Note: the PDK is modified. The flow below ran on IHP SG13G2 with a modified .lib file, in which the cells' delays, pin capacitances and power were randomly rescaled. The results are therefore not those of the original IHP SG13G2. The other PDK files (.lef, .gds, wire RC) are unchanged.

**src/rtl/div5_restoring.sv**
```systemverilog
`default_nettype none
// ============================================================================
//  Module   : div5_restoring
//  Purpose  : Sequential unsigned restoring divider. One trial subtraction per
//             clock through a WIDTH+1 bit ripple subtract stage. The block
//             produces quotient and remainder behind a start/busy/done
//             handshake.
//  Options  : DIV5_ZERO_CHECK_EN - a zero divisor completes in one cycle
//             with quotient all ones, remainder = dividend and div_err set.
//             When the macro is undefined, div_err is tied low and a zero
//             divisor runs the normal WIDTH iterations.
//  Revision : 1.0 - initial release
// ============================================================================
module div5_restoring #(
    parameter int WIDTH = 5   // operand/result width, also the iteration count (>= 3)
) (
    input  logic             clk,
    input  logic             reset,
    input  logic             start,
    input  logic [WIDTH-1:0] dividend,
    input  logic [WIDTH-1:0] divisor,
    output logic             busy,
    output logic             done,
    output logic [WIDTH-1:0] quotient,
    output logic [WIDTH-1:0] remainder,
    output logic             div_err
);

    localparam int             C_CNT_W = $clog2(WIDTH);
    localparam logic [C_CNT_W-1:0] C_LAST_ITER = C_CNT_W'(WIDTH - 1);

    localparam logic [0:0] c_idle = 1'b0;
    localparam logic [0:0] c_run  = 1'b1;

    logic [0:0]         r_state;
    logic [WIDTH-1:0]   r_n;      // dividend, shifted out MSB first
    logic [WIDTH-1:0]   r_d;      // captured divisor
    logic [WIDTH-1:0]   r_rem;    // partial remainder after restore (always < D)
    logic [WIDTH-2:0]   r_q;      // quotient bits gathered so far; last bit goes straight out
    logic [C_CNT_W-1:0] r_cnt;    // iterations remaining after the current one

    // Trial operand: the previous remainder shifted left, with the next dividend bit appended.
    // It is WIDTH+1 bits wide. After a restore the remainder is < D, so the top bit of
    // the stored remainder is always zero and is not kept.
    logic [WIDTH:0]   w_t_in;
    logic [WIDTH:0]   w_sub_b;
    logic [WIDTH+1:0] w_carry;
    logic [WIDTH-1:0] w_diff;
    logic             w_no_borrow;
    logic [WIDTH-1:0] w_r_sel;

    assign w_t_in     = {r_rem, r_n[WIDTH-1]};
    assign w_sub_b    = ~{1'b0, r_d};
    assign w_carry[0] = 1'b1;

    // Ripple subtract stage: T_in + ~{0,D} + 1. A carry-out of 1 means no borrow.
    generate
        for (genvar gi = 0; gi <= WIDTH; gi++) begin : g_sub
            assign w_carry[gi+1] = (w_t_in[gi] & w_sub_b[gi]) |
                                   (w_carry[gi] & (w_t_in[gi] ^ w_sub_b[gi]));
            if (gi < WIDTH) begin : g_diff
                assign w_diff[gi] = w_t_in[gi] ^ w_sub_b[gi] ^ w_carry[gi];
            end
        end
    endgenerate

    assign w_no_borrow = w_carry[WIDTH+1];
    // When no borrow occurs the difference is < D and fits in WIDTH bits. On a borrow,
    // T_in < D, so its top bit is zero.
    assign w_r_sel     = w_no_borrow ? w_diff : w_t_in[WIDTH-1:0];

`ifdef DIV5_ZERO_CHECK_EN
    logic r_zero;   // the accepted division has a zero divisor
`else
    assign div_err = 1'b0;
`endif

    // Control FSM, iteration datapath and registered outputs
    always_ff @(posedge clk) begin
        if (reset) begin
            r_state   <= c_idle;
            r_n       <= '0;
            r_d       <= '0;
            r_rem     <= '0;
            r_q       <= '0;
            r_cnt     <= '0;
            busy      <= 1'b0;
            done      <= 1'b0;
            quotient  <= '0;
            remainder <= '0;
`ifdef DIV5_ZERO_CHECK_EN
            r_zero    <= 1'b0;
            div_err   <= 1'b0;
`endif
        end else begin
            done <= 1'b0;
            case (r_state)
                c_idle: begin
                    if (start) begin
                        r_n     <= dividend;
                        r_d     <= divisor;
                        r_rem   <= '0;
                        r_q     <= '0;
                        r_cnt   <= C_LAST_ITER;
                        busy    <= 1'b1;
                        r_state <= c_run;
`ifdef DIV5_ZERO_CHECK_EN
                        r_zero  <= (divisor == '0);
`endif
                    end
                end

                c_run: begin
`ifdef DIV5_ZERO_CHECK_EN
                    if (r_zero) begin
                        quotient  <= '1;
                        remainder <= r_n;
                        div_err   <= 1'b1;
                        done      <= 1'b1;
                        busy      <= 1'b0;
                        r_zero    <= 1'b0;
                        r_state   <= c_idle;
                    end else begin
`else
                    begin
`endif
                        r_n   <= {r_n[WIDTH-2:0], 1'b0};
                        r_rem <= w_r_sel;
                        r_q   <= {r_q[WIDTH-3:0], w_no_borrow};
                        if (r_cnt == '0) begin
                            quotient  <= {r_q, w_no_borrow};
                            remainder <= w_r_sel;
                            done      <= 1'b1;
                            busy      <= 1'b0;
                            r_state   <= c_idle;
`ifdef DIV5_ZERO_CHECK_EN
                            div_err   <= 1'b0;
`endif
                        end else begin
                            r_cnt <= r_cnt - 1'b1;
                        end
                    end
                end

                default: r_state <= c_idle;
            endcase
        end
    end

endmodule
`default_nettype wire

```
**config.mk**
```make
export PLATFORM = ihp-sg13g2
export DESIGN_NAME = div5_restoring
export DESIGN_NICKNAME = d
export VERILOG_FILES = /design/src/rtl/div5_restoring.sv
export SDC_FILE = /design/constraint.sdc
export NUM_CORES = 1
export LEC_CHECK = 0
export BUFFER_PORTS_ARGS = -buffer_cell sg13g2_buf_2
export CELL_PAD_IN_SITES_DETAIL_PLACEMENT = 1
export CELL_PAD_IN_SITES_GLOBAL_PLACEMENT = 1
export CORE_AREA = 18 18 114 93
export CTS_CLUSTER_DIAMETER = 200
export CTS_CLUSTER_SIZE = 5
export DETAILED_ROUTE_END_ITERATION = 12
export DIE_AREA = 0 0 132 111
export HOLD_SLACK_MARGIN = 0.08
export LIB_FILES = /design/modified/sg13g2_stdcell_typ_1p20V_25C.lib
export PLACE_DENSITY = 0.82
export RECOVER_POWER = 100
export REMOVE_ABC_BUFFERS = 1
export SLEW_MARGIN = 20
export SYNTH_ARGS = -nofsm -noshare
export SYNTH_HDL_FRONTEND = slang
export SYNTH_SLANG_ARGS = --single-unit
```
**constraint.sdc**
```tcl
create_clock -name clk -period 2 [get_ports clk]
set_clock_uncertainty 0.15 [all_clocks]
set_input_delay 0 -clock clk [delete_from_list [all_inputs] [get_ports clk]]
set_output_delay 0 -clock clk [all_outputs]
set_load 0.02 [all_outputs]
```
**ihp-sg13g2_excerpts/config.mk**
```make
# Some lines of ihp-sg13g2/config.mk
# The design's config.mk overrides what is set with ?=.
export DONT_USE_CELLS += \
sg13g2_lgcp_1 \
sg13g2_sighold \
sg13g2_slgcp_1 \
sg13g2_dfrbp_2
export MIN_ROUTING_LAYER    ?= Metal2
export MAX_ROUTING_LAYER    ?= Metal5
```
**ihp-sg13g2_excerpts/tech.lef**
```lef
# Some lines of ihp-sg13g2/lef/sg13g2_tech.lef
LAYER Metal2
  TYPE ROUTING ;
  DIRECTION VERTICAL ;
  PITCH 0.48 ;
  WIDTH 0.20 ;
END Metal2
LAYER Metal3
  TYPE ROUTING ;
  DIRECTION HORIZONTAL ;
  PITCH 0.42 ;
  WIDTH 0.20 ;
END Metal3
LAYER Metal4
  TYPE ROUTING ;
  DIRECTION VERTICAL ;
  PITCH 0.48 ;
  WIDTH 0.20 ;
END Metal4
LAYER Metal5
  TYPE ROUTING ;
  DIRECTION HORIZONTAL ;
  PITCH 0.42 ;
  WIDTH 0.20 ;
END Metal5
# Some lines of ihp-sg13g2/lef/sg13g2_stdcell.lef
SITE CoreSite
  CLASS CORE ;
  SIZE 0.48 BY 3.78 ;
END CoreSite
```
**ihp-sg13g2_excerpts/setRC.tcl**
```tcl
# Some lines of ihp-sg13g2/setRC.tcl
# Resistance in kohm and capacitance in pF, per um of wire. Final timing uses extracted values instead.
set_layer_rc -layer Metal2 -resistance 2.53519E-03 -capacitance 1.69121E-04
set_layer_rc -layer Metal3 -resistance 1.54329E-03 -capacitance 1.82832E-04
set_layer_rc -layer Metal4 -resistance 6.31424E-04 -capacitance 1.66454E-04
set_layer_rc -layer Metal5 -resistance 6.84051E-04 -capacitance 8.57431E-05
set_wire_rc -signal -resistance 2.07259E-03 -capacitance 1.73072E-04
set_wire_rc -clock -resistance 2.48603E-03 -capacitance 1.44812E-04
```
**ihp-sg13g2_excerpts/modified/cells.lib**
```liberty
/* Modified .lib (not the original IHP SG13G2 values) */
/* An excerpt, not the whole library; the values are the modified ones that the flow read. Cells:
   for some kinds of gate, the type with the most instances after synthesis (run 1). It also covers
   part of the worst setup path after synthesis (run 1). Delay tables are given for some arcs of
   that path, cut to the rows and columns near its slews and loads. Of an arc's conditions, only
   those that set its delay on the path are kept. The other tables are samples, cut to their first
   index points. Everything else is left out. */
/* /design/modified/sg13g2_stdcell_typ_1p20V_25C.lib (modified) */
library (sg13g2_stdcell_typ_1p20V_25C) {
  delay_model : table_lookup;
  capacitive_load_unit (1,pf);
  leakage_power_unit : "1pW";
  time_unit : "1ns";
  voltage_unit : "1V";
  input_threshold_pct_fall : 50;
  input_threshold_pct_rise : 50;
  nom_voltage : 1.2;
  output_threshold_pct_fall : 50;
  output_threshold_pct_rise : 50;
  slew_lower_threshold_pct_fall : 20;
  slew_lower_threshold_pct_rise : 20;
  slew_upper_threshold_pct_fall : 80;
  slew_upper_threshold_pct_rise : 80;
  power_lut_template (POWER_7x7ds1) {
    variable_1 : input_transition_time;
    variable_2 : total_output_net_capacitance;
  }
  lu_table_template (TIMING_DELAY_7x7ds1) {
    variable_1 : input_net_transition;
    variable_2 : total_output_net_capacitance;
  }
  power_lut_template (passive_POWER_7x1ds1) {
    variable_1 : input_transition_time;
  }
  cell (sg13g2_a21oi_1) {
    area : 9.072;
    cell_leakage_power : 101.885;
    pin (Y) {
      direction : "output";
      function : "!((A1*A2)+B1)";
      internal_power () {
        related_pin : "B1";
        rise_power (POWER_7x7ds1) {
          index_1 ("0.0186, 0.0966");
          index_2 ("0.001, 0.0234");
          values ( \
            "0.00229297, 0.00275047", \
            "0.00223219, 0.00249601" \
          );
        }
      }
    }
    pin (A1) {
      direction : "input";
      capacitance : 0.00295364;
      rise_capacitance : 0.0029262;
      fall_capacitance : 0.00298108;
    }
    pin (A2) {
      direction : "input";
      capacitance : 0.0029885;
      rise_capacitance : 0.0030339;
      fall_capacitance : 0.0029431;
    }
    pin (B1) {
      direction : "input";
      capacitance : 0.00282072;
      rise_capacitance : 0.00288982;
      fall_capacitance : 0.00275163;
    }
  }
  cell (sg13g2_a21oi_2) {
    area : 14.5152;
    pin (Y) {
      direction : "output";
      function : "!((A1*A2)+B1)";
      timing () {
        related_pin : "A2";
        timing_sense : negative_unate;
        timing_type : combinational;
        cell_rise (TIMING_DELAY_7x7ds1) {
          index_1 ("0.0186, 0.0966, 0.174");
          index_2 ("0.001, 0.0468");
          values ( \
            "0.0367167, 0.133721", \
            "0.056555, 0.157576", \
            "0.0680653, 0.177618" \
          );
        }
      }
    }
    pin (A1) {
      direction : "input";
      capacitance : 0.00569678;
      rise_capacitance : 0.00564295;
      fall_capacitance : 0.0057506;
    }
    pin (A2) {
      direction : "input";
      capacitance : 0.00595867;
      rise_capacitance : 0.00604793;
      fall_capacitance : 0.00586942;
    }
    pin (B1) {
      direction : "input";
      capacitance : 0.00552731;
      rise_capacitance : 0.00566602;
      fall_capacitance : 0.00538859;
    }
  }
  cell (sg13g2_a221oi_1) {
    area : 14.5152;
    pin (Y) {
      direction : "output";
      function : "!((A1*A2)+(B1*B2)+C1)";
      timing () {
        related_pin : "A2";
        timing_sense : negative_unate;
        timing_type : combinational;
        when : "(A1 * B1 * !B2 * !C1)";
        cell_rise (TIMING_DELAY_7x7ds1) {
          index_1 ("0.0186, 0.0966, 0.174");
          index_2 ("0.001, 0.0234");
          values ( \
            "0.0854071, 0.229161", \
            "0.107199, 0.251858", \
            "0.122004, 0.26872" \
          );
        }
      }
    }
    pin (A1) {
      direction : "input";
      capacitance : 0.00290722;
      rise_capacitance : 0.00288242;
      fall_capacitance : 0.00293201;
    }
    pin (A2) {
      direction : "input";
      capacitance : 0.00294242;
      rise_capacitance : 0.00298974;
      fall_capacitance : 0.00289511;
    }
    pin (B1) {
      direction : "input";
      capacitance : 0.00286604;
      rise_capacitance : 0.00285789;
      fall_capacitance : 0.00287419;
    }
    pin (B2) {
      direction : "input";
      capacitance : 0.00296018;
      rise_capacitance : 0.00302354;
      fall_capacitance : 0.00289682;
    }
    pin (C1) {
      direction : "input";
      capacitance : 0.00279878;
      rise_capacitance : 0.0028747;
      fall_capacitance : 0.00272286;
    }
  }
  cell (sg13g2_and2_1) {
    area : 9.072;
    cell_leakage_power : 152.747;
    pin (X) {
      direction : "output";
      function : "(A*B)";
      timing () {
        related_pin : "A";
        timing_sense : positive_unate;
        timing_type : combinational;
        cell_rise (TIMING_DELAY_7x7ds1) {
          index_1 ("0.0186, 0.0966, 0.174");
          index_2 ("0.001, 0.0234");
          values ( \
            "0.0550269, 0.112118", \
            "0.0817444, 0.139643", \
            "0.0992771, 0.157862" \
          );
        }
      }
    }
    pin (A) {
      direction : "input";
      capacitance : 0.00216118;
      rise_capacitance : 0.00216271;
      fall_capacitance : 0.00215963;
    }
    pin (B) {
      direction : "input";
      capacitance : 0.0021557;
      rise_capacitance : 0.00220107;
      fall_capacitance : 0.00211033;
    }
  }
  cell (sg13g2_buf_1) {
    area : 7.2576;
    cell_leakage_power : 133.484;
    pin (X) {
      direction : "output";
      function : "A";
      timing () {
        related_pin : "A";
        timing_sense : positive_unate;
        timing_type : combinational;
        cell_rise (TIMING_DELAY_7x7ds1) {
          index_1 ("0.0186, 0.0966, 0.174");
          index_2 ("0.001, 0.0234");
          values ( \
            "0.0581501, 0.134919", \
            "0.0970799, 0.174597", \
            "0.121432, 0.199811" \
          );
        }
      }
    }
    pin (A) {
      direction : "input";
      capacitance : 0.00251236;
      rise_capacitance : 0.00254493;
      fall_capacitance : 0.0024798;
    }
  }
  cell (sg13g2_dfrbpq_1) {
    area : 48.9888;
    cell_leakage_power : 367.572;
    pin (Q) {
      direction : "output";
      function : "IQ";
      timing () {
        related_pin : "CLK";
        timing_sense : non_unate;
        timing_type : rising_edge;
        cell_rise (TIMING_DELAY_7x7ds1) {
          index_1 ("0.0186, 0.0966");
          index_2 ("0.001, 0.0234");
          values ( \
            "0.101603, 0.144011", \
            "0.126024, 0.168806" \
          );
        }
      }
    }
    pin (CLK) {
      direction : "input";
      capacitance : 0.00315744;
      rise_capacitance : 0.00338506;
      fall_capacitance : 0.00289187;
      internal_power () {
        rise_power (passive_POWER_7x1ds1) {
          index_1 ("0.0186, 0.0966, 0.174");
          values ( \
            "0.0121515, 0.0117266, 0.0117556" \
          );
        }
      }
    }
    pin (D) {
      direction : "input";
      capacitance : 0.00161837;
      rise_capacitance : 0.00160686;
      fall_capacitance : 0.00162988;
    }
    pin (RESET_B) {
      direction : "input";
      capacitance : 0.00579879;
      rise_capacitance : 0.00581011;
      fall_capacitance : 0.00578935;
    }
    ff (IQ,IQN) {
      clear : "RESET_B'";
      clocked_on : "CLK";
      next_state : "D";
    }
  }
  cell (sg13g2_inv_1) {
    area : 5.4432;
    cell_leakage_power : 40.322;
    pin (Y) {
      direction : "output";
      function : "!(A)";
      timing () {
        related_pin : "A";
        timing_sense : negative_unate;
        timing_type : combinational;
        cell_rise (TIMING_DELAY_7x7ds1) {
          index_1 ("0.0186, 0.0966");
          index_2 ("0.001, 0.0234");
          values ( \
            "0.0240607, 0.0993294", \
            "0.0466051, 0.149033" \
          );
        }
      }
    }
    pin (A) {
      direction : "input";
      capacitance : 0.00240866;
      rise_capacitance : 0.00245213;
      fall_capacitance : 0.0023652;
    }
  }
  cell (sg13g2_mux2_1) {
    area : 18.144;
    cell_leakage_power : 182.291;
    pin (X) {
      direction : "output";
      function : "(!S*A0)+(S*A1)";
      timing () {
        related_pin : "S";
        timing_sense : negative_unate;
        timing_type : combinational;
        when : "(A0 * !A1)";
        cell_fall (TIMING_DELAY_7x7ds1) {
          index_1 ("0.0966, 0.174, 0.3294");
          index_2 ("0.001, 0.0234, 0.039");
          values ( \
            "0.154793, 0.214197, 0.246821", \
            "0.173939, 0.233238, 0.265996", \
            "0.201404, 0.260787, 0.293455" \
          );
        }
      }
    }
    pin (A0) {
      direction : "input";
      capacitance : 0.00275274;
      rise_capacitance : 0.00279478;
      fall_capacitance : 0.0027107;
    }
    pin (A1) {
      direction : "input";
      capacitance : 0.00285576;
      rise_capacitance : 0.00289763;
      fall_capacitance : 0.0028139;
    }
    pin (S) {
      direction : "input";
      capacitance : 0.00499981;
      rise_capacitance : 0.00504562;
      fall_capacitance : 0.00495399;
    }
  }
  cell (sg13g2_nand2_1) {
    area : 7.2576;
    cell_leakage_power : 53.6221;
    pin (Y) {
      direction : "output";
      function : "!(A*B)";
      timing () {
        related_pin : "A";
        timing_sense : negative_unate;
        timing_type : combinational;
        cell_rise (TIMING_DELAY_7x7ds1) {
          index_1 ("0.0186, 0.0966");
          index_2 ("0.001, 0.0234");
          values ( \
            "0.0147667, 0.0564592", \
            "0.0284086, 0.0841834" \
          );
        }
      }
      internal_power () {
        related_pin : "B";
        rise_power (POWER_7x7ds1) {
          index_1 ("0.0186, 0.0966, 0.174");
          index_2 ("0.001, 0.0234");
          values ( \
            "0.00193733, 0.00208386", \
            "0.00178582, 0.00194866", \
            "0.00190137, 0.00188742" \
          );
        }
      }
    }
    pin (A) {
      direction : "input";
      capacitance : 0.0032611;
      rise_capacitance : 0.00330823;
      fall_capacitance : 0.00321397;
    }
    pin (B) {
      direction : "input";
      capacitance : 0.00336528;
      rise_capacitance : 0.00349851;
      fall_capacitance : 0.00323203;
    }
  }
  cell (sg13g2_nor2_1) {
    area : 7.2576;
    cell_leakage_power : 55.5587;
    pin (Y) {
      direction : "output";
      function : "!(A+B)";
    }
    pin (A) {
      direction : "input";
      capacitance : 0.00294946;
      rise_capacitance : 0.00292181;
      fall_capacitance : 0.0029771;
    }
    pin (B) {
      direction : "input";
      capacitance : 0.00283149;
      rise_capacitance : 0.00290299;
      fall_capacitance : 0.00275998;
    }
  }
  cell (sg13g2_nor2b_2) {
    area : 12.7008;
    pin (Y) {
      direction : "output";
      function : "!(A+!B_N)";
      timing () {
        related_pin : "B_N";
        timing_sense : positive_unate;
        timing_type : combinational;
        cell_rise (TIMING_DELAY_7x7ds1) {
          index_1 ("0.0186, 0.0966, 0.174");
          index_2 ("0.001, 0.0468");
          values ( \
            "0.0691304, 0.188304", \
            "0.102594, 0.221872", \
            "0.12481, 0.244786" \
          );
        }
      }
    }
    pin (A) {
      direction : "input";
      capacitance : 0.0055015;
      rise_capacitance : 0.00565314;
      fall_capacitance : 0.00534987;
    }
    pin (B_N) {
      direction : "input";
      capacitance : 0.00260006;
      rise_capacitance : 0.00264327;
      fall_capacitance : 0.00255684;
    }
  }
  cell (sg13g2_o21ai_1) {
    area : 9.072;
    cell_leakage_power : 100.046;
    pin (Y) {
      direction : "output";
      function : "!((A1+A2)*B1)";
      timing () {
        related_pin : "A1";
        timing_sense : negative_unate;
        timing_type : combinational;
        cell_rise (TIMING_DELAY_7x7ds1) {
          index_1 ("0.0186, 0.0966, 0.174");
          index_2 ("0.001, 0.0234, 0.039");
          values ( \
            "0.0474575, 0.158775, 0.234999", \
            "0.0676973, 0.181783, 0.258207", \
            "0.0808576, 0.201473, 0.278177" \
          );
        }
      }
    }
    pin (A1) {
      direction : "input";
      capacitance : 0.00333783;
      rise_capacitance : 0.00342954;
      fall_capacitance : 0.00324613;
    }
    pin (A2) {
      direction : "input";
      capacitance : 0.00330719;
      rise_capacitance : 0.00349226;
      fall_capacitance : 0.00312212;
    }
    pin (B1) {
      direction : "input";
      capacitance : 0.00317753;
      rise_capacitance : 0.00326662;
      fall_capacitance : 0.00308844;
    }
  }
  cell (sg13g2_tiehi) {
    area : 7.2576;
    cell_leakage_power : 72.002;
    pin (L_HI) {
      direction : "output";
      function : "1";
    }
  }
  cell (sg13g2_xnor2_1) {
    area : 14.5152;
    cell_leakage_power : 198.662;
    pin (Y) {
      direction : "output";
      function : "!(A^B)";
      timing () {
        related_pin : "B";
        timing_sense : non_unate;
        timing_type : combinational;
        cell_rise (TIMING_DELAY_7x7ds1) {
          index_1 ("0.0186, 0.0966");
          index_2 ("0.001, 0.0234");
          values ( \
            "0.0419546, 0.160387", \
            "0.0671408, 0.192438" \
          );
        }
      }
    }
    pin (A) {
      direction : "input";
      capacitance : 0.00601532;
      rise_capacitance : 0.00605083;
      fall_capacitance : 0.0059798;
    }
    pin (B) {
      direction : "input";
      capacitance : 0.00544449;
      rise_capacitance : 0.00546728;
      fall_capacitance : 0.0054217;
    }
  }
}
```
# results with the modified .lib
Cells and area after synthesis (run 1), for the excerpt's cell types
{"lib_cell": "nand2_1", "count": 42, "total_area_um2": 304.8}
{"lib_cell": "dfrbpq_1", "count": 35, "total_area_um2": 1714.6}
{"lib_cell": "a21oi_1", "count": 26, "total_area_um2": 235.9}
{"lib_cell": "nor2_1", "count": 12, "total_area_um2": 87.1}
{"lib_cell": "o21ai_1", "count": 11, "total_area_um2": 99.8}
{"lib_cell": "buf_1", "count": 6, "total_area_um2": 43.5}
{"lib_cell": "mux2_1", "count": 5, "total_area_um2": 90.7}
{"lib_cell": "xnor2_1", "count": 5, "total_area_um2": 72.6}
{"lib_cell": "inv_1", "count": 5, "total_area_um2": 27.2}
{"lib_cell": "a221oi_1", "count": 4, "total_area_um2": 58.1}
{"lib_cell": "and2_1", "count": 3, "total_area_um2": 27.2}
{"lib_cell": "a21oi_2", "count": 1, "total_area_um2": 14.5}
{"lib_cell": "nor2b_2", "count": 1, "total_area_um2": 12.7}
{"lib_cell": "tiehi", "count": 1, "total_area_um2": 7.3}
{"lib_cell": "types not in the excerpt (16)", "count": 41, "total_area_um2": 473.4}
{"lib_cell": "total", "count": 198, "total_area_um2": 3269.4}

Cell delays on the worst setup path before layout (run 1)
Ideal clock, no wire load.
{"block": "synth_launch", "path_kind": "flip-flop to flip-flop", "launch_clock_arrival_ns": 0.0000}
{"lib_cell": "dfrbpq_1", "pins": "CLK to Q", "edges": "rise to rise", "input_transition_ns": 0.0000, "fanout": 5, "load_cap_pF": 0.0163, "arc_delay_ns": 0.1247, "out_arrival_ns": 0.1247}
{"lib_cell": "nor2b_2", "pins": "B_N to Y", "edges": "rise to rise", "input_transition_ns": 0.0494, "fanout": 2, "load_cap_pF": 0.0110, "arc_delay_ns": 0.1085, "out_arrival_ns": 0.2332}
{"lib_cell": "nor2_2", "pins": "B to Y", "edges": "rise to fall", "input_transition_ns": 0.0589, "fanout": 3, "load_cap_pF": 0.0091, "arc_delay_ns": 0.0382, "out_arrival_ns": 0.2715}
{"lib_cell": "a221oi_1", "pins": "A2 to Y", "edges": "fall to rise", "input_transition_ns": 0.0267, "fanout": 2, "load_cap_pF": 0.0083, "arc_delay_ns": 0.1347, "out_arrival_ns": 0.4062}
{"lib_cell": "a21o_2", "pins": "A2 to X", "edges": "rise to rise", "input_transition_ns": 0.1240, "fanout": 3, "load_cap_pF": 0.0114, "arc_delay_ns": 0.1087, "out_arrival_ns": 0.5149}
{"lib_cell": "xnor2_1", "pins": "B to Y", "edges": "rise to rise", "input_transition_ns": 0.0308, "fanout": 3, "load_cap_pF": 0.0106, "arc_delay_ns": 0.0972, "out_arrival_ns": 0.6121}
{"lib_cell": "mux2_1", "pins": "S to X", "edges": "rise to fall", "input_transition_ns": 0.1050, "fanout": 1, "load_cap_pF": 0.0059, "arc_delay_ns": 0.1698, "out_arrival_ns": 0.7819}
{"lib_cell": "a21oi_2", "pins": "A2 to Y", "edges": "fall to rise", "input_transition_ns": 0.0391, "fanout": 1, "load_cap_pF": 0.0016, "arc_delay_ns": 0.0432, "out_arrival_ns": 0.8251}
{"block": "synth_path_end", "t_arrival_ns": 0.8251, "required_time_ns": 1.7734, "path_slack_ns": 0.9483}

# results with the modified .lib
==> results of run 1 <==
==> critical path, cell delays in order (launching register included) <==
cell                  delay (ns)
sg13g2_dfrbpq_1             0.15
sg13g2_buf_2                0.14
sg13g2_buf_2                0.15
sg13g2_nor2b_2              0.12
sg13g2_nand2_1              0.05
sg13g2_dlygate4sd3_1        0.45
sg13g2_a21oi_1              0.07
sg13g2_dlygate4sd3_1        0.46
==> where the power goes <==
part	switching, mW	total, mW	internal (mW)
combinational	0.116	0.231	0.115
clock	0.183	0.372	0.189
sequential	0.0191	1.11	1.09
total	0.319	1.71	1.39
==> sequential cells by signal (all words and copies together), names as in the netlist, 3 cells and up <==
| signal | cells |
|---|---|
| r_n | 5 |
| r_d | 5 |
| quotient | 5 |
| remainder | 5 |
| r_cnt | 3 |
| r_rem | 5 |
| r_q | 4 |
==> cells by family (layout without fill, tap and decap cells) <==
group                  count (synthesis)  count (layout)
AO/OA/AOI/OAI                         52              52
multiplexers                           5               5
flip-flops                            35              35
XOR/XNOR                               7               7
other                                  2              36
AND/OR/NAND/NOR                       79              79
buffers and inverters                 18             103
==> per-stage QoR <==
stage	hold WS (ns)	power (mW)	cell area (um2)	std cells
floorplan	-0.1146	1.245	3411	223
global placement	-0.007985	1.299	3701	257
detailed placement	-0.005128	1.305	3701	257
CTS	0.08194	1.719	4629	317
global route	0.09322	1.783	4598	317
finish	0.07825	1.713	4598	317
==> layout make-up <==
cell class              count  share of cell area (%)
clock buffers              14                   3.828
inverters                   9                   1.184
multi-input cells         143                   29.83
flip-flops and latches     35                   37.29
tie cells                  36                   5.683
repair buffers             80                   22.18
==> cell usage after synthesis, drive strengths merged <==
cell type / n
buf: 9
a21oi: 27
nand2b: 5
inv: 9
nand2: 42
nor2b: 4
a22oi: 3
nand3b: 4
a221oi: 4
nor2: 13
o21ai: 11
xnor2: 5
xor2: 2
mux2: 5
tielo: 1
and2: 3
dfrbpq: 35
a21o: 7
tiehi: 1
nor3: 8
==> per-layer routing <==
layer | share of wire, % | routed length [um] | global-route usage, % | up-vias
Metal1 | - | - | - | 892
Metal2 | 56 | 4021 | 20.63 | 751
Metal3 | 43 | 3055 | 10.35 | 14
Metal4 | 0.69 | 49 | 0 | 0
Metal5 | 0 | 0 | 0 | -
==> worst paths after layout <==
path / end / startpoint / cells past startpoint / slack, ns
max: r_d[0]$_SDFFE_PP0P_ / r_state$_SDFF_PP0_ / 7 / 0.17
min reg2reg: remainder[0]$_SDFFE_PP0P_ / remainder[0]$_SDFFE_PP0P_ / 2 / 0.08
max reg2reg: r_d[0]$_SDFFE_PP0P_ / r_state$_SDFF_PP0_ / 7 / 0.17
min: remainder[0]$_SDFFE_PP0P_ / remainder[0]$_SDFFE_PP0P_ / 2 / 0.08
==> what timing repair did <==
action,CTS,global route
setup endpoints to repair,0,4
resized for setup,0,3
hold buffers,46,0
endpoints found under the hold margin,30,0
setup buffers,0,0
==> results.txt, run 1 <==
The global-route wire length before repair is 11830 um. For this run, the number of Yosys warnings is 1. The fraction of synthesized cell area taken by the top area cell type came out at 52.44%. The critical path is of the reg -> reg type.

The detailed router's first-iteration violation count is 78. The number of failing hold endpoints at the final stage is 0. The fill cell instance count of the final layout came out at 457.

The number of max-fanout violations in the final report is 0. The congestion estimate from routability-driven global placement came to 0.4627. Cells fill 67.02% of the core in the end.

The worst path needs 1.828 ns of the cycle, external delays included. The biggest fanout along the worst timing path came out at 7. The final antenna diode count is 0. Clock latency on the worst-skew pair, taken at its later pin, is 0.28 ns.

Each instance of the synthesized netlist takes up on average 16.51 um2. The number of storage elements in the synthesis netlist came out at 35. The count of distinct cell types in the synthesized netlist is 30. The detailed-placement wirelength estimate came out at 4456 um.

The share of the cycle needed by the critical path after routing is 91.42%. The initial cell density of the core came out at 47.66%. In the post-synthesis netlist, the biggest area contributors are sg13g2_dfrbpq_1 52%, sg13g2_nand2_1 9.3%, sg13g2_a21oi_1 7.2%, sg13g2_o21ai_1 3.1%, sg13g2_mux2_1 2.8%. The total die area is 14650 um2. In the layout the commonest cells are 46 x sg13g2_dlygate4sd3_1, 42 x sg13g2_nand2_1, 35 x sg13g2_dfrbpq_1, 35 x sg13g2_tiehi, 26 x sg13g2_a21oi_1. The tap cell instance count is 0. The top-level port count is 26.

The area of the multi-input gates is 1372 um2. Entering global routing, the biggest net connects 9 pins. Summed over all cells, the static leakage comes to 152.4 nW. The actual slew at the worst max-slew pin is 0.3710 ns. The aggregate negative setup slack came out at 0 ns. The number of global-route vias before repair was 1828. The tree built by TritonCTS fans out to 35 sinks. Setup repair after global routing left no endpoint under its margin. The type of element capturing the critical path is a flop.

The area growth from synthesis to final layout is 40.62%. The post-route netlist has 11.04% of its cells at a drive strength greater than 1. The number of standard cells after synthesis is 198. The routed via count is 1657.

The number of buffers on the longest clock path came out at 2. STA classifies the critical path startpoint as a flop. The final-report max-slew violation count came to 0. The dominant combinational cell family by area after synthesis is simple AND/OR/NAND/NOR gates.

The pre-CTS setup slack is 0.8742 ns. After the last flow step, the layout net total stands at 327. The final setup violation count is 0. The aggregate global routing overflow is 0. The detail-routed net length per standard cell is 22.48 um.

Setup slack on the critical path of the routed design comes to 0.1717 ns. The synthesized netlist devotes 16.26% of its cell area to compound gates. The largest vdd supply drop is 3.088 mV. In this run the clock root is driven by a sg13g2_buf_4. Of all cell types, the one taking the most synthesized area is sg13g2_dfrbpq_1. The cell area after technology mapping is 3270 um2.

The tool flagged a number of max-cap violations equal to 0. The global-route usage over all layers is 7.384%. The data arrival time of the critical path is 1.87 ns. The number of antenna violations at the first check in global routing is 0. The path class of the tightest hold or removal check is reg -> reg. The total wire length after detailed routing is 7126 um. The number of buffers added by the clock tree synthesis step came out at 9. The cell area power density came out at 372.5 nW/um2.

The simple-gate area share of the yosys netlist is 19.92%. The first-pass detailed-route iteration total is 4. The flip-flop and latch area is 1715 um2. The horizontal extent of the die is 132 um.

The CTS tree is built. The sequential fraction of the synthesis area is 52.44%. The count of input and output buffers came out at 24. The count of standard-cell rows came out at 19. The count of antenna-violating nets left after detailed routing came out at 0.

The H-tree generated during clock tree synthesis spans 3 levels. The run finished with clean final reports. The XOR/XNOR share of the synthesized area is 3.108%. The fmax is 546.9 MHz. After clock tree synthesis, the clock-pin slew on the worst setup and hold paths is 0.05 ns. The library cell used most frequently in the layout, excluding fill and tap cells, is sg13g2_dlygate4sd3_1. After detailed routing, the number of remaining DRC violations is 0.

The portion of synthesized area spent on multiplexers is 2.775%. The total area inside the core boundary comes to 6860 um2. The per-cell via count in the routed design came out at 5.227. The worst slew slack as a fraction of its limit is 85.20%. The floorplan step set the die height to 111 um. The worst endpoint required time came out at 2.04 ns.
Note: power is estimated with default switching activity, not from simulation.
==> run 2, diff against run 1 <==
Settings changed: ABC_AREA set to 0, CORE_AREA 18 18 114 93 to 18 18 113 93, CTS_BUF_LIST set to sg13g2_buf_4 sg13g2_buf_8, DIE_AREA 0 0 132 111 to 0 0 131 111.
# results with the modified .lib
==> results.txt, run 2 (synthesis results as in run 1) <==
The flow ran to the end, and the final reports show no timing, DRC or antenna violations. After detailed routing, the average wire length per cell comes to 23.28 um. The global-route wire length before repair is 12040 um. Leaving out fill and tap cells, the most frequent cell in the layout is sg13g2_dlygate4sd3_1. The root buffer cell chosen for the clock tree is sg13g2_buf_4. The number of failing hold endpoints at the final stage is 0. The count of standard-cell rows is 19. The HPWL after detailed placement is 4665 um. In this run the tightest slew margin relative to its limit is 86.47%. The number of cells in the design after placement is 256. The fmax is 551.9 MHz. For this run, the share of the core covered by cells in the final layout is 67.35%. The setup slack after layout is 0.1880 ns.

The total die area came out at 14540 um2. Power comes to 1.756 mW. The vertical die dimension is 111 um.

The cell area after placement came out at 3694 um2. Fill cells in the final layout number 459. The clock latency on the worst-skew pair is 0.28 ns. The initial utilization of the core area, before any placement, comes to 48.14%. The count of input and output buffers is 24.

The horizontal extent of the die came out at 131 um. The aggregate negative setup slack came out at 0 ns. The core region area came out at 6791 um2. Tap insertion was completed with 0 tapcells. The clock-pin slew of the registers on the worst-case setup and hold paths is 0.05 ns. After detailed routing, the number of remaining DRC violations is 0. The share of the cycle needed by the critical path after routing came out at 90.60%.

In this run the register-to-register setup slack is 0.19 ns. The first-pass detailed-route iteration total came out at 4. The static leakage came out at 148.1 nW. The count of antenna-violating nets left after detailed routing came out at 0. The final layout contains routed wiring with a total length of 7311 um. Summed over all layers, the global routing overflow is 0. The number of max-fanout violations in the final report came out at 0. The worst setup path is captured at a flop. The number of antenna violations at the first check in global routing came out at 0. The worst setup path is launched from an input pin.

The per-cell via count in the routed design is 5.360. TritonCTS built the clock tree. The final-report max-slew violation count is 0.

The number of buffers added by the clock tree synthesis step came out at 9. In the detailed route, the total length drawn on Metal4 is 65 um. The final instance area came out at 4574 um2. The total number of nets in the final design is 324. The data arrival time of the critical path is 1.86 ns. The worst path needs 1.812 ns of the cycle, external delays included. In this run the number of H-tree levels came out at 3. The detailed-routing wirelength on Metal2 came out at 4213 um. The fraction of final layout cells sized beyond drive strength 1 came out at 10.19%. The routed via count is 1683. Once layout is complete, the cells apart from fillers number 314. The category of the most critical setup path is in -> reg. The tool flagged a number of max-cap violations equal to 0. The cell area power density is 383.9 nW/um2. Detailed routing placed a total of 3032 um of wire on Metal3.

The final-layout worst hold slack is 0.07924 ns. Setup repair after global routing left no endpoint under its margin. The path class of the tightest hold or removal check is reg -> reg. The final antenna diode count is 0. The actual slew at the worst max-slew pin is 0.3394 ns. The detailed router's first-iteration violation count came out at 113. The global-route usage over all layers came out at 7.545%. The final weighted congestion in routability-driven placement is 0.4739.

Leaving out fill and tap cells, the most frequent cells in the layout are 44 x sg13g2_dlygate4sd3_1, 42 x sg13g2_nand2_1, 35 x sg13g2_dfrbpq_1, 35 x sg13g2_tiehi, 26 x sg13g2_a21oi_1. The final setup violation count came out at 0. The number of buffers on the longest clock path is 2. The number of global-route vias before repair came to 1860. The largest net degree at the start of global routing came out at 9. The worst endpoint required time came out at 2.05 ns.

The pre-CTS setup slack came out at 0.7932 ns. The largest vdd supply drop is 2.957 mV. The number of buffers inserted to repair setup after CTS is 0. The area growth from synthesis to final layout is 39.90%. The top-level port count came out at 26. The biggest fanout along the worst timing path came out at 8. The clock sink total came out at 35.
==> run 2: changes by cell type in the layout (fill, tap and decap cells not counted), sizes merged <==
cell,before,now
dlygate4sd3,46,44
buf,48,47
==> run 2: layout make-up <==
| type | instances | area, um2 | area share (%) |
|---|---|---|---|
| Timing Repair Buffer | 77 | 978.0 | 21.38 |
| Inverter | 9 | 54.43 | 1.190 |
| Clock buffer | 14 | 203.2 | 4.443 |
| Tie cell | 36 | 261.3 | 5.712 |
| Multi-Input combinational cell | 143 | 1363 | 29.79 |
| Sequential cell | 35 | 1715 | 37.49 |
==> run 2: what timing repair did <==
action | in CTS | in global routing
hold buffers | 44 | 0
endpoints found under the hold margin | 32 | 0
gates resized for setup | 0 | 0
==> run 2: critical path, cell delays in order <==
cell	delay, ns
sg13g2_dlygate4sd3_1	0.41
sg13g2_buf_2	0.16
sg13g2_nor2b_1	0.24
sg13g2_nand2_1	0.07
sg13g2_dlygate4sd3_1	0.47
sg13g2_a21oi_1	0.06
sg13g2_dlygate4sd3_1	0.44
==> run 2: report_power, final <==
part           total (mW)  switching, mW  internal (mW)
sequential           1.11         0.0187           1.09
clock               0.416          0.190          0.226
combinational       0.231          0.119          0.112
==> run 2: final timing paths <==
path,startpoint,depth (start not counted),endpoint
worst max-delay path,start,7,r_d[0]$_SDFFE_PP0P_
worst min register to register,remainder[3]$_SDFFE_PP0P_,2,remainder[3]$_SDFFE_PP0P_
worst min-delay path,remainder[3]$_SDFFE_PP0P_,2,remainder[3]$_SDFFE_PP0P_
worst max register to register,r_state$_SDFF_PP0_,6,r_d[0]$_SDFFE_PP0P_
==> run 2: routing by layer <==
metal,track usage (%),vias to the layer above,part of all wire (%)
Metal1,-,890,-
Metal2,20.98,779,58
Metal3,10.68,14,41
Metal4,0,0,0.89
Metal5,0,-,0
==> run 3, diff against run 2 <==
--- a/config.mk
+++ b/config.mk
@@ -22,3 +22,2 @@
 export REMOVE_ABC_BUFFERS = 1
-export SLEW_MARGIN = 20
 export SYNTH_ARGS = -nofsm -noshare
==> constraint.sdc (replaced) <==
create_clock -name clk -period 2 [get_ports clk]
set_clock_uncertainty 0.15 [all_clocks]
set_input_delay 0.1 -clock clk [delete_from_list [all_inputs] [get_ports clk]]
set_output_delay 0.1 -clock clk [all_outputs]
set_load 0.02 [all_outputs]
# results with the modified .lib
==> results.txt, run 3 (synthesis results as in run 1) <==
The number of global-route vias before repair is 1914. The longest clock path from root to sink contains 2 buffers. After filler insertion, the fill cell instance count of the layout stands at 453. Setup violations remaining at the end of the flow were counted as 0.

The worst setup path is launched from an input pin. The first-pass detailed-route iteration total is 4. The destination of the worst register-to-register timing path is r_d[4]$_SDFFE_PP0P_. Dividing the detail-routed wire length by the instance count gives 22.02 um. The final antenna diode count came out at 0.

Wire segments on Metal4 add up to 26 um in the final route. Leaving out fill and tap cells, the most frequent cell in the layout is sg13g2_dlygate4sd3_1. The detailed-routing wirelength on Metal2 is 3838 um. The setup check on the worst reg-to-reg path leaves a slack of 0.20 ns. STA classifies the critical path endpoint as a flop.

For this run, design rule violations remaining after detail routing come to 0. The tightest min-delay check is of the reg -> reg type. Overall power consumption after layout is estimated at 1.751 mW. The worst endpoint required time came out at 2.05 ns. The routed via count is 1684. The tap cell instance count came out at 0. At the later pin of the worst-skew pair, clock insertion delay measures 0.28 ns.

The data arrival time of the critical path is 1.96 ns. The worst flop-to-flop path startpoint is r_state$_SDFF_PP0_. The clock period minus final worst setup slack is 1.910 ns.

The aggregate negative setup slack is 0 ns. The count of cells along the worst hold path is 2. The wire length on Metal3 came out at 3138 um. The finished layout holds 318 standard cells, fillers aside. TritonCTS built the clock tree. The global-route usage over all layers is 7.559%. The final-report max-slew violation count came to 0. Across all hold checks on the routed design, the worst slack comes to 0.08374 ns.

The worst hold path begins at r_rem[1]$_SDFFE_PP0P_. The aggregate global routing overflow came out at 0. Max-cap violations in this run came to 0. The run finished with clean final reports. The total wire length after detailed routing is 7003 um. The core region area is 6791 um2.

Along the worst path, the maximum fanout reaches 8. The worst hold path terminates at r_rem[1]$_SDFFE_PP0P_. The number of max-fanout violations in the final report came out at 0. The cell area power density is 377.5 nW/um2. At the end of the flow, the number of nets in the layout was 328. CTS placed an instance of sg13g2_buf_4 at the clock tree root. Derived from the worst setup path, the maximum achievable clock frequency is 523.5 MHz. The total die area came out at 14540 um2. The share of the cycle needed by the critical path after routing came out at 95.51%.

For the pin with the worst max-slew slack, the measured transition is 0.3001 ns. Counting cells, the worst reg-to-reg path comes to 6. The detailed-placement wirelength estimate is 4547 um. For this configuration, the core starts out at a cell density of 48.14%. Once detail routing completed, the nets flagged for antenna violations numbered 0. The first global-routing pass estimated 12120 um of wire. The fraction of final layout cells sized beyond drive strength 1 is 9.748%. Once placement completed, the tool counted placed cells totaling 256.

In this run the static leakage power is 143.2 nW. The detailed router finished its first iteration with 56 violations. The largest vdd supply drop came out at 2.085 mV. The setup path with the least slack is of type in -> reg. In the layout the commonest cells are 48 x sg13g2_dlygate4sd3_1, 42 x sg13g2_nand2_1, 35 x sg13g2_dfrbpq_1, 35 x sg13g2_tiehi, 26 x sg13g2_a21oi_1. During I/O placement, the number of pins put on the boundary was 26.

The H-tree depth reported by CTS came out at 3. The worst slew slack as a fraction of its limit came out at 88.03%. The area growth from synthesis to final layout is 41.90%. The number of antenna violations at the first check in global routing is 0. The clock-pin slew of the registers on the worst-case setup and hold paths is 0.05 ns. For this run, the share of the core covered by cells in the final layout is 68.31%.

Buffers inserted during clock tree synthesis total 9. In the routed layout, each cell is associated on average with a via count of 5.296. The clock sink total came out at 35.

Setup repair after global routing left no endpoint under its margin. The horizontal extent of the die came out at 131 um. The vertical die dimension is 111 um. During placement, the flow inserted port buffers numbering 24.

Entering global routing, the biggest net connects 9 pins. The congestion estimate from routability-driven global placement came to 0.4718. The number of failing hold endpoints at the final stage came out at 0. The count of standard-cell rows is 19.
[run 3: cell count changes in the layout (fill, tap and decap cells not counted)]
| cell | before | now |
|---|---|---|
| sg13g2_nor2b_1 | 3 | 4 |
| sg13g2_nand2b_1 | 5 | 4 |
| sg13g2_nand2b_2 | 0 | 1 |
| sg13g2_inv_1 | 6 | 7 |
| sg13g2_dlygate4sd3_1 | 44 | 48 |
| sg13g2_nor2b_2 | 1 | 0 |
| sg13g2_inv_2 | 3 | 2 |
[run 3: metrics by stage]
stage          instance area [um2]  setup slack [ns]
2_1_floorplan                 3411            0.8724
3_3_place_gp                  3696            0.8615
3_5_place_dp                  3696            0.7956
4_1_cts                       4683            0.1621
5_1_grt                       4639           0.02565
6_report                      4639           0.08975
[run 3: where the power goes]
part / switching (mW) / internal [mW]
sequential: 0.0175 / 1.09
combinational: 0.117 / 0.116
clock: 0.185 / 0.226
total: 0.319 / 1.43
[run 3: worst max-delay path by stage]
stage                        from                         to  slack (ns)  cells past startpoint
3_3_place_gp   r_state$_SDFF_PP0_  remainder[4]$_SDFFE_PP0P_        0.86                      7
2_1_floorplan  r_state$_SDFF_PP0_  remainder[4]$_SDFFE_PP0P_        0.87                      5
5_1_grt                     start        r_d[4]$_SDFFE_PP0P_        0.03                      7
4_1_cts                     start        r_d[2]$_SDFFE_PP0P_        0.16                      7
6_report                    start        r_d[4]$_SDFFE_PP0P_        0.09                      7
3_5_place_dp   r_state$_SDFF_PP0_  remainder[4]$_SDFFE_PP0P_        0.80                      7
[run 3: metal layers]
metal / global-route usage (%) / share of wire [%]
Metal2: 19.56 / 55
Metal5: 0 / 0
Metal4: 0 / 0.37
Metal3: 11.77 / 45
[run 3: final cells by class]
| class | count | area (um2) | area share, % |
|---|---|---|---|
| Clock buffer | 14 | 203.2 | 4.380 |
| Inverter | 9 | 52.62 | 1.134 |
| Multi-Input combinational cell | 143 | 1364 | 29.41 |
| Sequential cell | 35 | 1715 | 36.96 |
| Tie cell | 36 | 261.3 | 5.632 |
| Timing Repair Buffer | 81 | 1043 | 22.49 |
[run 3: worst max-delay path: stages]
cell and delay, ns:
sg13g2_dlygate4sd3_1 0.42, sg13g2_buf_2 0.17, sg13g2_nor2b_1 0.25, sg13g2_nand2_1 0.07, sg13g2_dlygate4sd3_1 0.45, sg13g2_a21oi_1 0.06
sg13g2_dlygate4sd3_1 0.44
[run 3: what timing repair did]
action / in CTS / in global routing
hold buffers: 48 / 0
resized for setup: 0 / 0
setup buffers: 0 / 0
hold endpoints to repair: 34 / 0
